===== config.mk =====
export PLATFORM = asap7
export DESIGN_NAME = csr_access_unit_flat
export DESIGN_NICKNAME = d
export VERILOG_FILES = /design/src/rtl/csr_pkg.sv /design/src/rtl/csr_access_unit_if.sv /design/src/rtl/csr_alu.sv /design/src/rtl/csr_access_unit.sv /design/src/flat_wrapper.sv
export SDC_FILE = /design/constraint.sdc
export NUM_CORES = 1
export LEC_CHECK = 0
export BUFFER_PORTS_ARGS = -buffer_cell BUFx2_ASAP7_75t_R
export CAP_MARGIN = 20
export CORE_ASPECT_RATIO = 2
export CORE_MARGIN = 1.2
export CORE_UTILIZATION = 33
export CORNER = TC
export DETAILED_ROUTE_END_ITERATION = 10
export GPL_TIMING_DRIVEN = 0
export MAX_ROUTING_LAYER = M5
export SYNTH_ARGS = -nofsm -noshare
export SYNTH_HDL_FRONTEND = slang
export SYNTH_SLANG_ARGS = --single-unit

===== constraint.sdc =====
# times in ps, capacitances in fF
create_clock -name clk -period 269 [get_ports clk]
set_input_delay 80.7 -clock clk [delete_from_list [all_inputs] [get_ports clk]]
set_output_delay 80.7 -clock clk [all_outputs]
set_load 5 [all_outputs]

===== src/rtl/csr_pkg.sv =====
// Shared constants for the CSR access unit: Zicsr funct3 codes, FSM states
// and the address prefix that marks read-only CSRs.
package csr_pkg;

    localparam logic [2:0] CSR_RW  = 3'b001;
    localparam logic [2:0] CSR_RS  = 3'b010;
    localparam logic [2:0] CSR_RC  = 3'b011;
    localparam logic [2:0] CSR_RWI = 3'b101;
    localparam logic [2:0] CSR_RSI = 3'b110;
    localparam logic [2:0] CSR_RCI = 3'b111;

    localparam logic [1:0] CSR_RO_PREFIX = 2'b11;

    typedef enum logic [1:0] {
        ST_IDLE  = 2'd0,
        ST_READ  = 2'd1,
        ST_WRITE = 2'd2,
        ST_DONE  = 2'd3
    } csr_state_t;

    // funct3[1:0]==00 covers both reserved encodings (000 and 100).
    function automatic logic csr_is_illegal(input logic [2:0] funct3);
        return (funct3[1:0] == 2'b00);
    endfunction

endpackage


===== src/rtl/csr_access_unit_if.sv =====
// Bundle of request, response and CSR-file signals of the CSR access unit.
// slave = the access unit itself, master = its environment (decode + CSR file).
interface csr_access_unit_if #(
    parameter int DATA_W = 32,
    parameter int ADDR_W = 12
);
    logic              req_valid;
    logic              req_ready;
    logic [2:0]        req_funct3;
    logic [ADDR_W-1:0] req_csr;
    logic [DATA_W-1:0] req_rs1_val;
    logic [4:0]        req_zimm;
    logic              req_rs1_zero;
    logic              req_rd_zero;

    logic              resp_valid;
    logic              resp_ready;
    logic [DATA_W-1:0] resp_rdata;
    logic              resp_err;

    logic              csr_read_en;
    logic [ADDR_W-1:0] csr_addr;
    logic [DATA_W-1:0] csr_rdata;
    logic              csr_write_en;
    logic [ADDR_W-1:0] csr_wb_addr;
    logic [DATA_W-1:0] csr_wb_data;

    modport slave (
        input  req_valid, req_funct3, req_csr, req_rs1_val, req_zimm,
               req_rs1_zero, req_rd_zero, resp_ready, csr_rdata,
        output req_ready, resp_valid, resp_rdata, resp_err,
               csr_read_en, csr_addr, csr_write_en, csr_wb_addr, csr_wb_data
    );

    modport master (
        output req_valid, req_funct3, req_csr, req_rs1_val, req_zimm,
               req_rs1_zero, req_rd_zero, resp_ready, csr_rdata,
        input  req_ready, resp_valid, resp_rdata, resp_err,
               csr_read_en, csr_addr, csr_write_en, csr_wb_addr, csr_wb_data
    );
endinterface


===== src/rtl/csr_alu.sv =====
// Combinational modify step of a CSR read-modify-write:
// write replaces, set ORs in the source bits, clear masks them out.
module csr_alu #(
    parameter int DATA_W = 32
) (
    input  logic [1:0]        i_op,
    input  logic [DATA_W-1:0] i_old,
    input  logic [DATA_W-1:0] i_src,
    output logic [DATA_W-1:0] o_new
);
    always_comb begin
        o_new = i_src;
        case (i_op)
            2'b01:   o_new = i_src;
            2'b10:   o_new = i_old | i_src;
            2'b11:   o_new = i_old & ~i_src;
            default: o_new = i_src;
        endcase
    end
endmodule


===== src/rtl/csr_access_unit.sv =====
// Executes one Zicsr instruction as IDLE -> READ -> WRITE -> DONE against the CSR file.
// Build option CSR_RO_CHECK_EN: block writes to CSRs whose top address bits are 2'b11.
module csr_access_unit
    import csr_pkg::*;
#(
    parameter int DATA_W = 32,
    parameter int ADDR_W = 12
) (
    input  logic              clk,
    input  logic              rst_n,
    csr_access_unit_if.slave  bus
);
    csr_state_t        r_state;
    csr_state_t        w_state_next;
    logic [1:0]        r_op;
    logic [ADDR_W-1:0] r_csr;
    logic [DATA_W-1:0] r_src;
    logic              r_rs1_zero;
    logic              r_rd_zero;
    logic [DATA_W-1:0] r_old;
    logic              r_err;

    logic              w_accept;
    logic              w_is_rw;
    logic              w_read_allowed;
    logic              w_write_attempt;
    logic              w_ro_block;
    logic              w_req_ready;
    logic              w_resp_valid;
    logic              w_read_en;
    logic              w_write_en;
    logic [DATA_W-1:0] w_src_in;
    logic [DATA_W-1:0] w_alu_new;

    assign w_accept        = (r_state == ST_IDLE) && bus.req_valid;
    assign w_src_in        = bus.req_funct3[2] ? {{(DATA_W-5){1'b0}}, bus.req_zimm}
                                               : bus.req_rs1_val;
    assign w_is_rw         = (r_op == 2'b01);
    // RW forms with rd=x0 must not read (side-effecting reads); set/clear with rs1=x0 must not write.
    assign w_read_allowed  = !(w_is_rw && r_rd_zero);
    assign w_write_attempt = !(!w_is_rw && r_rs1_zero);

`ifdef CSR_RO_CHECK_EN
    assign w_ro_block = w_write_attempt && (r_csr[ADDR_W-1:ADDR_W-2] == CSR_RO_PREFIX);
`else
    assign w_ro_block = 1'b0;
`endif

    csr_alu #(.DATA_W(DATA_W)) u_alu (
        .i_op  (r_op),
        .i_old (r_old),
        .i_src (r_src),
        .o_new (w_alu_new)
    );

    always_ff @(posedge clk or negedge rst_n) begin
        if (!rst_n) begin
            r_state <= ST_IDLE;
        end else begin
            r_state <= w_state_next;
        end
    end

    always_comb begin
        w_state_next = r_state;
        w_req_ready  = 1'b0;
        w_resp_valid = 1'b0;
        w_read_en    = 1'b0;
        w_write_en   = 1'b0;
        case (r_state)
            ST_IDLE: begin
                w_req_ready = 1'b1;
                if (bus.req_valid) begin
                    w_state_next = csr_is_illegal(bus.req_funct3) ? ST_DONE : ST_READ;
                end
            end
            ST_READ: begin
                w_read_en    = w_read_allowed;
                w_state_next = ST_WRITE;
            end
            ST_WRITE: begin
                w_write_en   = w_write_attempt && !w_ro_block;
                w_state_next = ST_DONE;
            end
            ST_DONE: begin
                w_resp_valid = 1'b1;
                if (bus.resp_ready) begin
                    w_state_next = ST_IDLE;
                end
            end
            default: w_state_next = ST_IDLE;
        endcase
    end

    // Request latch and old-value/error capture; r_err is pre-set at accept for illegal funct3.
    always_ff @(posedge clk or negedge rst_n) begin
        if (!rst_n) begin
            r_op       <= '0;
            r_csr      <= '0;
            r_src      <= '0;
            r_rs1_zero <= 1'b0;
            r_rd_zero  <= 1'b0;
            r_old      <= '0;
            r_err      <= 1'b0;
        end else begin
            if (w_accept) begin
                r_op       <= bus.req_funct3[1:0];
                r_csr      <= bus.req_csr;
                r_src      <= w_src_in;
                r_rs1_zero <= bus.req_rs1_zero;
                r_rd_zero  <= bus.req_rd_zero;
                r_old      <= '0;
                r_err      <= csr_is_illegal(bus.req_funct3);
            end
            if (r_state == ST_READ) begin
                r_old <= w_read_allowed ? bus.csr_rdata : '0;
            end
            if ((r_state == ST_WRITE) && w_ro_block) begin
                r_err <= 1'b1;
            end
        end
    end

    assign bus.req_ready    = w_req_ready;
    assign bus.resp_valid   = w_resp_valid;
    assign bus.resp_rdata   = w_resp_valid ? r_old : '0;
    assign bus.resp_err     = w_resp_valid ? r_err : 1'b0;
    assign bus.csr_read_en  = w_read_en;
    assign bus.csr_addr     = r_csr;
    assign bus.csr_write_en = w_write_en;
    assign bus.csr_wb_addr  = r_csr;
    assign bus.csr_wb_data  = w_write_en ? w_alu_new : '0;

endmodule

===== src/flat_wrapper.sv =====
// flat-port wrapper written by rule: the top's interface ports become plain ports
module csr_access_unit_flat import csr_pkg::*;
#(
    parameter int DATA_W = 32,
    parameter int ADDR_W = 12
)
  (clk, rst_n, bus_req_valid, bus_req_funct3, bus_req_csr, bus_req_rs1_val, bus_req_zimm, bus_req_rs1_zero, bus_req_rd_zero, bus_resp_ready, bus_csr_rdata, bus_req_ready, bus_resp_valid, bus_resp_rdata, bus_resp_err, bus_csr_read_en, bus_csr_addr, bus_csr_write_en, bus_csr_wb_addr, bus_csr_wb_data);
  csr_access_unit_if #(.DATA_W(DATA_W), .ADDR_W(ADDR_W)) bus_i ();
  input  logic clk;
  input  logic rst_n;
  input wire logic [$bits(bus_i.req_valid)-1:0] bus_req_valid;
  input wire logic [$bits(bus_i.req_funct3)-1:0] bus_req_funct3;
  input wire logic [$bits(bus_i.req_csr)-1:0] bus_req_csr;
  input wire logic [$bits(bus_i.req_rs1_val)-1:0] bus_req_rs1_val;
  input wire logic [$bits(bus_i.req_zimm)-1:0] bus_req_zimm;
  input wire logic [$bits(bus_i.req_rs1_zero)-1:0] bus_req_rs1_zero;
  input wire logic [$bits(bus_i.req_rd_zero)-1:0] bus_req_rd_zero;
  input wire logic [$bits(bus_i.resp_ready)-1:0] bus_resp_ready;
  input wire logic [$bits(bus_i.csr_rdata)-1:0] bus_csr_rdata;
  output wire logic [$bits(bus_i.req_ready)-1:0] bus_req_ready;
  output wire logic [$bits(bus_i.resp_valid)-1:0] bus_resp_valid;
  output wire logic [$bits(bus_i.resp_rdata)-1:0] bus_resp_rdata;
  output wire logic [$bits(bus_i.resp_err)-1:0] bus_resp_err;
  output wire logic [$bits(bus_i.csr_read_en)-1:0] bus_csr_read_en;
  output wire logic [$bits(bus_i.csr_addr)-1:0] bus_csr_addr;
  output wire logic [$bits(bus_i.csr_write_en)-1:0] bus_csr_write_en;
  output wire logic [$bits(bus_i.csr_wb_addr)-1:0] bus_csr_wb_addr;
  output wire logic [$bits(bus_i.csr_wb_data)-1:0] bus_csr_wb_data;
  assign bus_i.req_valid = bus_req_valid;
  assign bus_i.req_funct3 = bus_req_funct3;
  assign bus_i.req_csr = bus_req_csr;
  assign bus_i.req_rs1_val = bus_req_rs1_val;
  assign bus_i.req_zimm = bus_req_zimm;
  assign bus_i.req_rs1_zero = bus_req_rs1_zero;
  assign bus_i.req_rd_zero = bus_req_rd_zero;
  assign bus_i.resp_ready = bus_resp_ready;
  assign bus_i.csr_rdata = bus_csr_rdata;
  assign bus_req_ready = bus_i.req_ready;
  assign bus_resp_valid = bus_i.resp_valid;
  assign bus_resp_rdata = bus_i.resp_rdata;
  assign bus_resp_err = bus_i.resp_err;
  assign bus_csr_read_en = bus_i.csr_read_en;
  assign bus_csr_addr = bus_i.csr_addr;
  assign bus_csr_write_en = bus_i.csr_write_en;
  assign bus_csr_wb_addr = bus_i.csr_wb_addr;
  assign bus_csr_wb_data = bus_i.csr_wb_data;
  csr_access_unit #(.DATA_W(DATA_W), .ADDR_W(ADDR_W)) u_core (.clk(clk), .rst_n(rst_n), .bus(bus_i));
endmodule

* Word level (Yosys, flattened, before mapping) *
Cells that the tools add are included.

operators by class
  eq/ne operators = 8
  mux-type cells = 16
  bitwise operators = 3
  reductions and logical operators = 10

operator list
  cell                                                              count
  32-bit two-way mux                                                6
  32-bit case mux with 2 select lines                               1
  32-bit AND                                                        1
  32-bit NOT                                                        1
  32-bit OR                                                         1
  2-bit == test (second input constant)                             4
  2-bit case mux with 4 select lines                                1
  2-bit two-way mux                                                 3
  1-bit two-way mux                                                 5
  2-bit by 1-bit == test with 1-bit output (second input constant)  2
  2-bit zero test                                                   2
  2-bit inequality test (second input constant)                     2
  1-bit logical AND                                                 3
  1-bit zero test                                                   3
  2-bit AND reduction                                               1
  2-bit nonzero test                                                1

word-level totals
  register bits after elaboration = 83
  input bits = 90
  output and inout bits = 93
  word-level logic and storage cells = 45

* Longest topological paths before layout *
Gate-level depths: netlist of run 1.

  word-level depth = 6
  depth in mapped cells = 5
  gate-level depth less buffers = 3

* Modules after synthesis *
A second synthesis of run 1 with hierarchy kept.

unflattened totals
  cells, all modules = 537
  area, all modules = 68.264 µm²

modules (own cells, without submodules)
  module           instances  cells an instance  area each (µm²)  seq. area each (µm²)
  csr_access_unit  1          434                59.953           31.464
  csr_alu          1          103                8.311            0.000

* Worst setup path before layout of run 1 *
OpenSTA, ideal clock, no wires.

  path kind = reg2out
  start point = reg u_core.r_op[1]
  end point = out bus_csr_wb_data[27]
  data arrival time = 198.4 ps
  required time = 188.3 ps
  path slack = -10.1 ps
  stages on the path, launching flop included = 5
  path buffers = 1
  cells stage by stage = DFFASRHQNx1 NOR2x1 BUFx2 NOR2x1 OA211x2

on the way
  word-level cells in the longest chain between the ends = 6
  elaborated cells on any way between the ends = 9
  those cells by class = eq/ne: 3; mux: 3; reduce/logical: 3

ends and longest elaborated chain
  item                                      line                    text
  start: declaration                        csr_access_unit.sv:15   logic [1:0] r_op;
  start signal: assignment                  csr_access_unit.sv:107  r_op <= bus.req_funct3[1:0];
  2-bit by 1-bit == test with 1-bit output  csr_access_unit.sv:38   assign w_is_rw = (r_op == 2'b01);
  1-bit zero test                           csr_access_unit.sv:41   assign w_write_attempt = !(!w_is_rw && r_rs1_zero);
  1-bit logical AND                         csr_access_unit.sv:41
  1-bit zero test                           csr_access_unit.sv:41
  1-bit two-way mux                         csr_access_unit.sv:70   case (r_state)
  32-bit two-way mux *                      csr_access_unit.sv:132  assign bus.csr_wb_data = w_write_en ? w_alu_new : '0;
  end: declaration                          flat_wrapper.sv:28      output wire logic [$bits(bus_i.csr_wb_data)-1:0] bus_csr_wb_data;

Every way passes the cells marked *; elsewhere a longest branch is shown, timed or not.

* Worst setup path in the final report of run 1 *
  start point = reg u_core.r_op[0]
  end point = out bus_csr_wb_data[9]

The elaborated chain is that of the path after synthesis.

==> metrics.csv, run 1 <==
stage;metric;value;unit
run_status;status;finished with violations;
run_status;violations;negative setup slack;
setup_path;max_stage_delay;74;ps
setup_path;arrival;285;ps
floorplanning;die_x;12.50;um
routing;remaining_drc_errors;0;
sta;finalHoldViolations;0;
yosys;yosysUniqueCellTypes;21;
power;finalPower;2572;uW
routing;drt_iter0_markers;153;
yosys;yosys.area_share.adder;0;%
setup_path;critical_path.cell_chain;INVx1 > AO21x2 > BUFx6f > OA211x2 > BUFx6f;
floorplanning;io_pins;183;
clock_tree;cts_hold_buffers;0;
placement;port_buffers;181;
setup_path;path_class;reg2out;
grt;grt_pass1_vias;5706;
routing;vias;5664;
setup_path;cp_slowest_cell;DFFASRHQNx1;
placement;post-dp-hpwl;1575;um
sta;max_slew_margin;58.86;%
sta;drv_slew;0;
sta;skew;3.467;ps
setup_path;endpoint_kind;primary output;
setup_path;cp_max_fo;10;
cells_and_area;final_common_cell;BUFx2;
setup_path;critPathBufInv;3;
cells_and_area;mostFrequentLayoutCells;112 x BUFx2, 86 x BUFx6f, 83 x DFFASRHQNx1, 83 x TIEHIx1, 73 x INVx1;
placement;dp.cells;911;
yosys;syn_area;67.36;um2
yosys;synth_comb_area_leader;simple AND/OR/NAND/NOR gates;
yosys;synth_seq_cells;83;
clock_tree;cts.reportedPaths.clkPinSlew;26;ps
setup_path;reg2reg_to;u_core.r_old[7];
sta;worst_slack;-96.34;ps
routing;vias_per_cell;6.090;
grt;grt_pass1_wl;2982;um
floorplanning;start_util;33.57;%
setup_path;cp-startpoint;u_core.r_op[0];
yosys;synth-xor-area-share;0;%
sta;setup_viol;69;
setup_path;r2r_setup_slack;10;ps
clock_tree;numCtsBuffers;9;
power;p_per_area;25360;mW/mm2
routing;drt-pass1-iter-count;4;
grt;overflow;0;
cells_and_area;layout.cells.non_filler;930;
clock_tree;clock_path_buffers;2;
yosys;synth-compound-area-share;20.48;%
yosys;ys_warn_count;1;
grt;grt_max_degree;47;
setup_path;worstSetupEndpoint;bus_csr_wb_data[9];
setup_path;required;188;ps
clock_tree;h-tree-depth;3;
sta;min_period;365.3;ps
cells_and_area;n_antenna_cell;0;
yosys;synth.avg_cell_area;0.1350;um2
placement;globalplace.congestion;0.6410;
floorplanning;coreArea;200.7;um2
routing;wl_per_cell;2.145;um
yosys;synthCells;499;
sta;rsz0062_at_grt;true;
min_path;hp-class;in2async;
run;drv_cap;0;
yosys;ys_seq_area_share;46.71;%
setup_path;r2r_cells;5;
sta;worstMarginPinSlew;131.6;ps
clock_tree;root_buffer;BUFx4;
cells_and_area;drive_above_1_share;45.52;%
sta;fmax;2737;MHz
clock_tree;cts.sinks;83;
grt;grt_usage;11.26;%
sta;post-route-period-util;135.8;%
cells_and_area;fin_util;50.53;%
floorplanning;dieArea;282.6;um2
setup_path;r2r_start;u_core.r_op[1];
routing;ant_nets;0;
routing;totalWireLength;1995;um
setup_path;start_kind;register;
power;leakagePower;0.08967;uW
floorplanning;die_h;22.60;um
setup_path;worstSetupPathDepth;5;
clock_tree;clock_latency;65;ps
floorplanning;rows;74;
yosys;synth-simple-area-share;21.13;%
clock_tree;cts_tree;built;
cells_and_area;final_nets;867;
cells_and_area;area_growth;50.54;%
setup_path;cp_common_cell;BUFx6f;
power;ir_worst_vdd;11.57;mV
setup_path;cp_top_family;compound AO/OA/AOI/OAI gates;
[logic make-up (layout without fill, tap and decap cells)]
logic type | count (synthesis) | in the layout
compound gates | 123 | 123
simple gates | 159 | 160
other cells | 1 | 83
flops | 83 | 83
buf+inv | 133 | 333
[worst register-to-register path, stage delays in order (launching register included)]
cell	delay [ps]
DFFASRHQNx1	79
INVx3	25
OR3x2	55
BUFx3	32
BUFx3	28
AO32x1	37
[routing by layer]
metal,track usage [%],vias to the layer above,wire length [um]
M4,2.618,107,174
M7,-,-,0
M1,-,2126,-
M5,4.609,0,142
M3,18.75,397,1053
M6,-,0,0
M2,16.03,3034,625
[cell type report]
cell class                 instances  area (um2)
sequential                        83       31.46
fill                            1088       99.28
clock buffer                      14       1.677
buffer                            37       4.432
inverter                          81       3.689
multi-input combinational        283       30.41
timing repair buffer             199       21.61
tap                              148       4.316
clock inverter                     2      0.1750
tie                               83       3.630
[synth_stat cells (all sizes together)]
cell type / count / area [um2]
NOR2: 70 / 6.124
NAND2: 6 / 0.5249
AO32: 32 / 3.732
AND2: 19 / 1.662
AO21: 19 / 1.662
OR2: 1 / 0.08748
OA211: 37 / 4.316
BUF: 52 / 4.257
AOI21: 7 / 0.8165
OAI21: 28 / 3.266
INV: 81 / 3.572
NAND3: 1 / 0.2916
AND3: 34 / 3.091
TIEHI: 1 / 0.04374
DFFASRHQN: 83 / 31.46
OR3: 28 / 2.449
[worst min path at each step]
stage	end
final	u_core.r_old[10]
after global routing	u_core.r_old[10]
after CTS	u_core.bus.csr_addr[10]
after detailed placement	u_core.r_src[21]
after global placement	u_core.r_src[28]
after floorplan	u_core.r_src[27]
[registers in the layout (all words and copies together), names as in the netlist]
name and cells:
u_core.r_op 2, u_core.r_src 32, u_core.r_rs1_zero 1, u_core.r_old 32
u_core.r_state 2, u_core.bus.csr_addr 12, u_core.r_rd_zero 1, u_core.r_err 1
[metrics by stage]
stage,setup TNS [ps],cell area (um2),worst slack (ps),hold WS [ps]
2_1_floorplan,-153.6,71.22,-5.187,59.16
3_3_place_gp,-1968,88.73,-42.04,60.85
3_5_place_dp,-2058,89.19,-45.11,61.99
4_1_cts,-5712,100.1,-100.9,24.00
5_1_grt,-6452,101.4,-111.9,19.70
6_report,-5508,101.4,-96.34,22.12
[power by group]
group	internal, uW	switching (uW)	total [uW]
logic	776	852	1630
registers	549	152	700
clock network	118	126	244
total	1440	1130	2570
[timing repair]
item / in CTS / in global routing
gates resized for setup: 297 / 29
pin swaps: 4 / 4
setup buffers: 10 / 5
setup endpoints to repair: 81 / 92
hold endpoints to repair: 0 / 0
cloned: 4 / 0
Power figures use the tool's default switching activity.
==> inputs of run 2 (changes only) <==
- PLACE_DENSITY: not set -> 0.67
==> run 2 against run 1 <==
The run still ends with negative setup slack unresolved. Via count is 2.2% higher. Wire length is 1.9% higher. Total power is 1.9% higher. Maximum frequency hardly changed. Largest power group unchanged. Worst setup slack worse by 0.36 ps. Flip-flop and latch count stayed put. Global-route usage hardly changed.
==> metrics.csv, run 2 (synthesis results as in run 1) <==
stage;metric;value;unit
grt;grt_usage;11.26;%
sta;min_period;365.7;ps
routing;totalWireLength;2033;um
setup_path;required;188;ps
floorplanning;start_util;33.57;%
grt;grt_pass1_wl;2981;um
sta;post-route-period-util;135.9;%
grt;grt_pass1_vias;5609;
sta;max_slew_margin;73.53;%
sta;skew;4.288;ps
cells_and_area;drive_above_1_share;46.46;%
sta;worst_slack;-96.70;ps
routing;drt-pass1-iter-count;4;
sta;fmax;2735;MHz
power;p_per_area;25460;mW/mm2
setup_path;max_stage_delay;63;ps
sta;rsz0062_at_grt;true;
setup_path;cp_top_family;buffers and inverters;
power;ir_worst_vdd;9.948;mV
routing;vias;5786;
floorplanning;dieArea;282.6;um2
setup_path;path_class;reg2out;
routing;remaining_drc_errors;0;
floorplanning;die_h;22.60;um
clock_tree;cts.reportedPaths.clkPinSlew;24;ps
setup_path;cp_max_fo;10;
cells_and_area;final_common_cell;BUFx2;
cells_and_area;stdcell_area;102.9;um2
run_status;violations;negative setup slack;
placement;dp_worst_setup_slack;-43.11;ps
setup_path;endpoint_kind;primary output;
sta;setup_viol;69;
cells_and_area;fin_util;51.27;%
sta;worstMarginPinSlew;84.69;ps
cells_and_area;mostFrequentLayoutCells;115 x BUFx2, 95 x BUFx6f, 83 x DFFASRHQNx1, 83 x TIEHIx1, 71 x INVx1;
placement;port_buffers;181;
routing;vias_per_cell;6.155;
setup_path;start_kind;register;
clock_tree;root_buffer;BUFx4;
cells_and_area;final_nets;878;
power;leakagePower;0.09201;uW
power;finalPower;2620;uW
placement;globalplace.congestion;0.6252;
cells_and_area;area_growth;52.75;%
setup_path;critical_path.cell_chain;BUFx3 > NOR2x2 > BUFx6f > NOR2x1 > OA211x2 > BUFx6f;
clock_tree;h-tree-depth;3;
clock_tree;numCtsBuffers;9;
clock_tree;cts.sinks;83;
cells_and_area;multiInputGateArea;30.47;um2
setup_path;cp_slowest_cell;DFFASRHQNx1;
run_status;status;finished with violations;
cells_and_area;regArea;31.46;um2
routing;wl_per_cell;2.163;um
setup_path;arrival;285;ps
grt;overflow;0;
cells_and_area;fillCellCount;1044;
run;drv_cap;0;
floorplanning;rows;74;
floorplanning;coreArea;200.7;um2
routing;ant_nets;0;
cells_and_area;n_antenna_cell;0;
floorplanning;die_x;12.50;um
grt;grt_max_degree;44;
routing;drt_iter0_markers;116;
min_path;hp-class;in2async;
sta;fin_tns_setup;-5688;ps
placement;post-dp-hpwl;1512;um
clock_tree;clock_path_buffers;2;
sta;drv_slew;0;
setup_path;cp_common_cell;BUFx6f;
clock_tree;cts_tree;built;
sta;finalHoldViolations;0;
placement;dpl-instance-area;89.62;um2
floorplanning;io_pins;183;
setup_path;critPathBufInv;3;
clock_tree;clock_latency;67;ps
-- run 2: cell type report --
cell class	count	share of cell area, %
tie cells	83	3.528
repair buffers	210	22.49
clock buffers	14	1.573
well taps	148	4.194
plain buffers	37	4.336
clock inverters	1	0.07085
inverters	81	3.613
flip-flops and latches	83	30.58
multi-input cells	283	29.62
-- run 2: report_power, final --
part	total, uW	internal (uW)	switching, uW
logic	1690	819	872
clock network	231	109	122
registers	697	549	149
total	2620	1480	1140
-- run 2: final timing paths --
| kind | startpoint | to | slack, ps | cells after the start |
|---|---|---|---|---|
| min in group clk | bus_req_rs1_zero | u_core.r_rs1_zero | 32 | 2 |
| setup / recovery | u_core.r_op[1] | bus_csr_wb_data[6] | -97 | 6 |
| setup reg to reg | u_core.r_state[0] | u_core.r_src[22] | 10 | 7 |
| hold / removal | rst_n | u_core.bus.csr_addr[10] | 25 | 2 |
| hold reg to reg | u_core.r_src[27] | u_core.r_src[27] | 60 | 1 |
| max in group asynchronous | rst_n | u_core.r_src[25] | 181 | 3 |
-- run 2: metal layers --
metal	vias to the layer above	GRT usage, %	routed length [um]
M7	-	-	0
M2	3158	15.90	646
M6	0	-	0
M4	119	2.330	151
M3	362	19.05	1072
M5	0	4.623	163
M1	2147	-	-
-- run 2: worst register-to-register path: stages (launching register included) --
cell         delay, ps
DFFASRHQNx1         63
BUFx6f              26
BUFx6f              18
BUFx3               21
AND3x4              32
BUFx4f              29
BUFx4f              34
OAI21x1             19
-- run 2: per-stage QoR --
step           hold slack, ps  std cells
2_1_floorplan           59.16        581
3_3_place_gp            60.95        910
5_1_grt                 18.58        940
6_report                24.52        940
3_5_place_dp            61.69        912
4_1_cts                 22.74        942
-- run 2: timing repair --
item / 4_1_cts / 5_1_grt
pin swaps: 6 / 5
gates resized for setup: 275 / 71
cloned: 8 / 1
hold buffers: 0 / 0
setup buffers: 12 / 8
setup endpoints to repair: 81 / 79
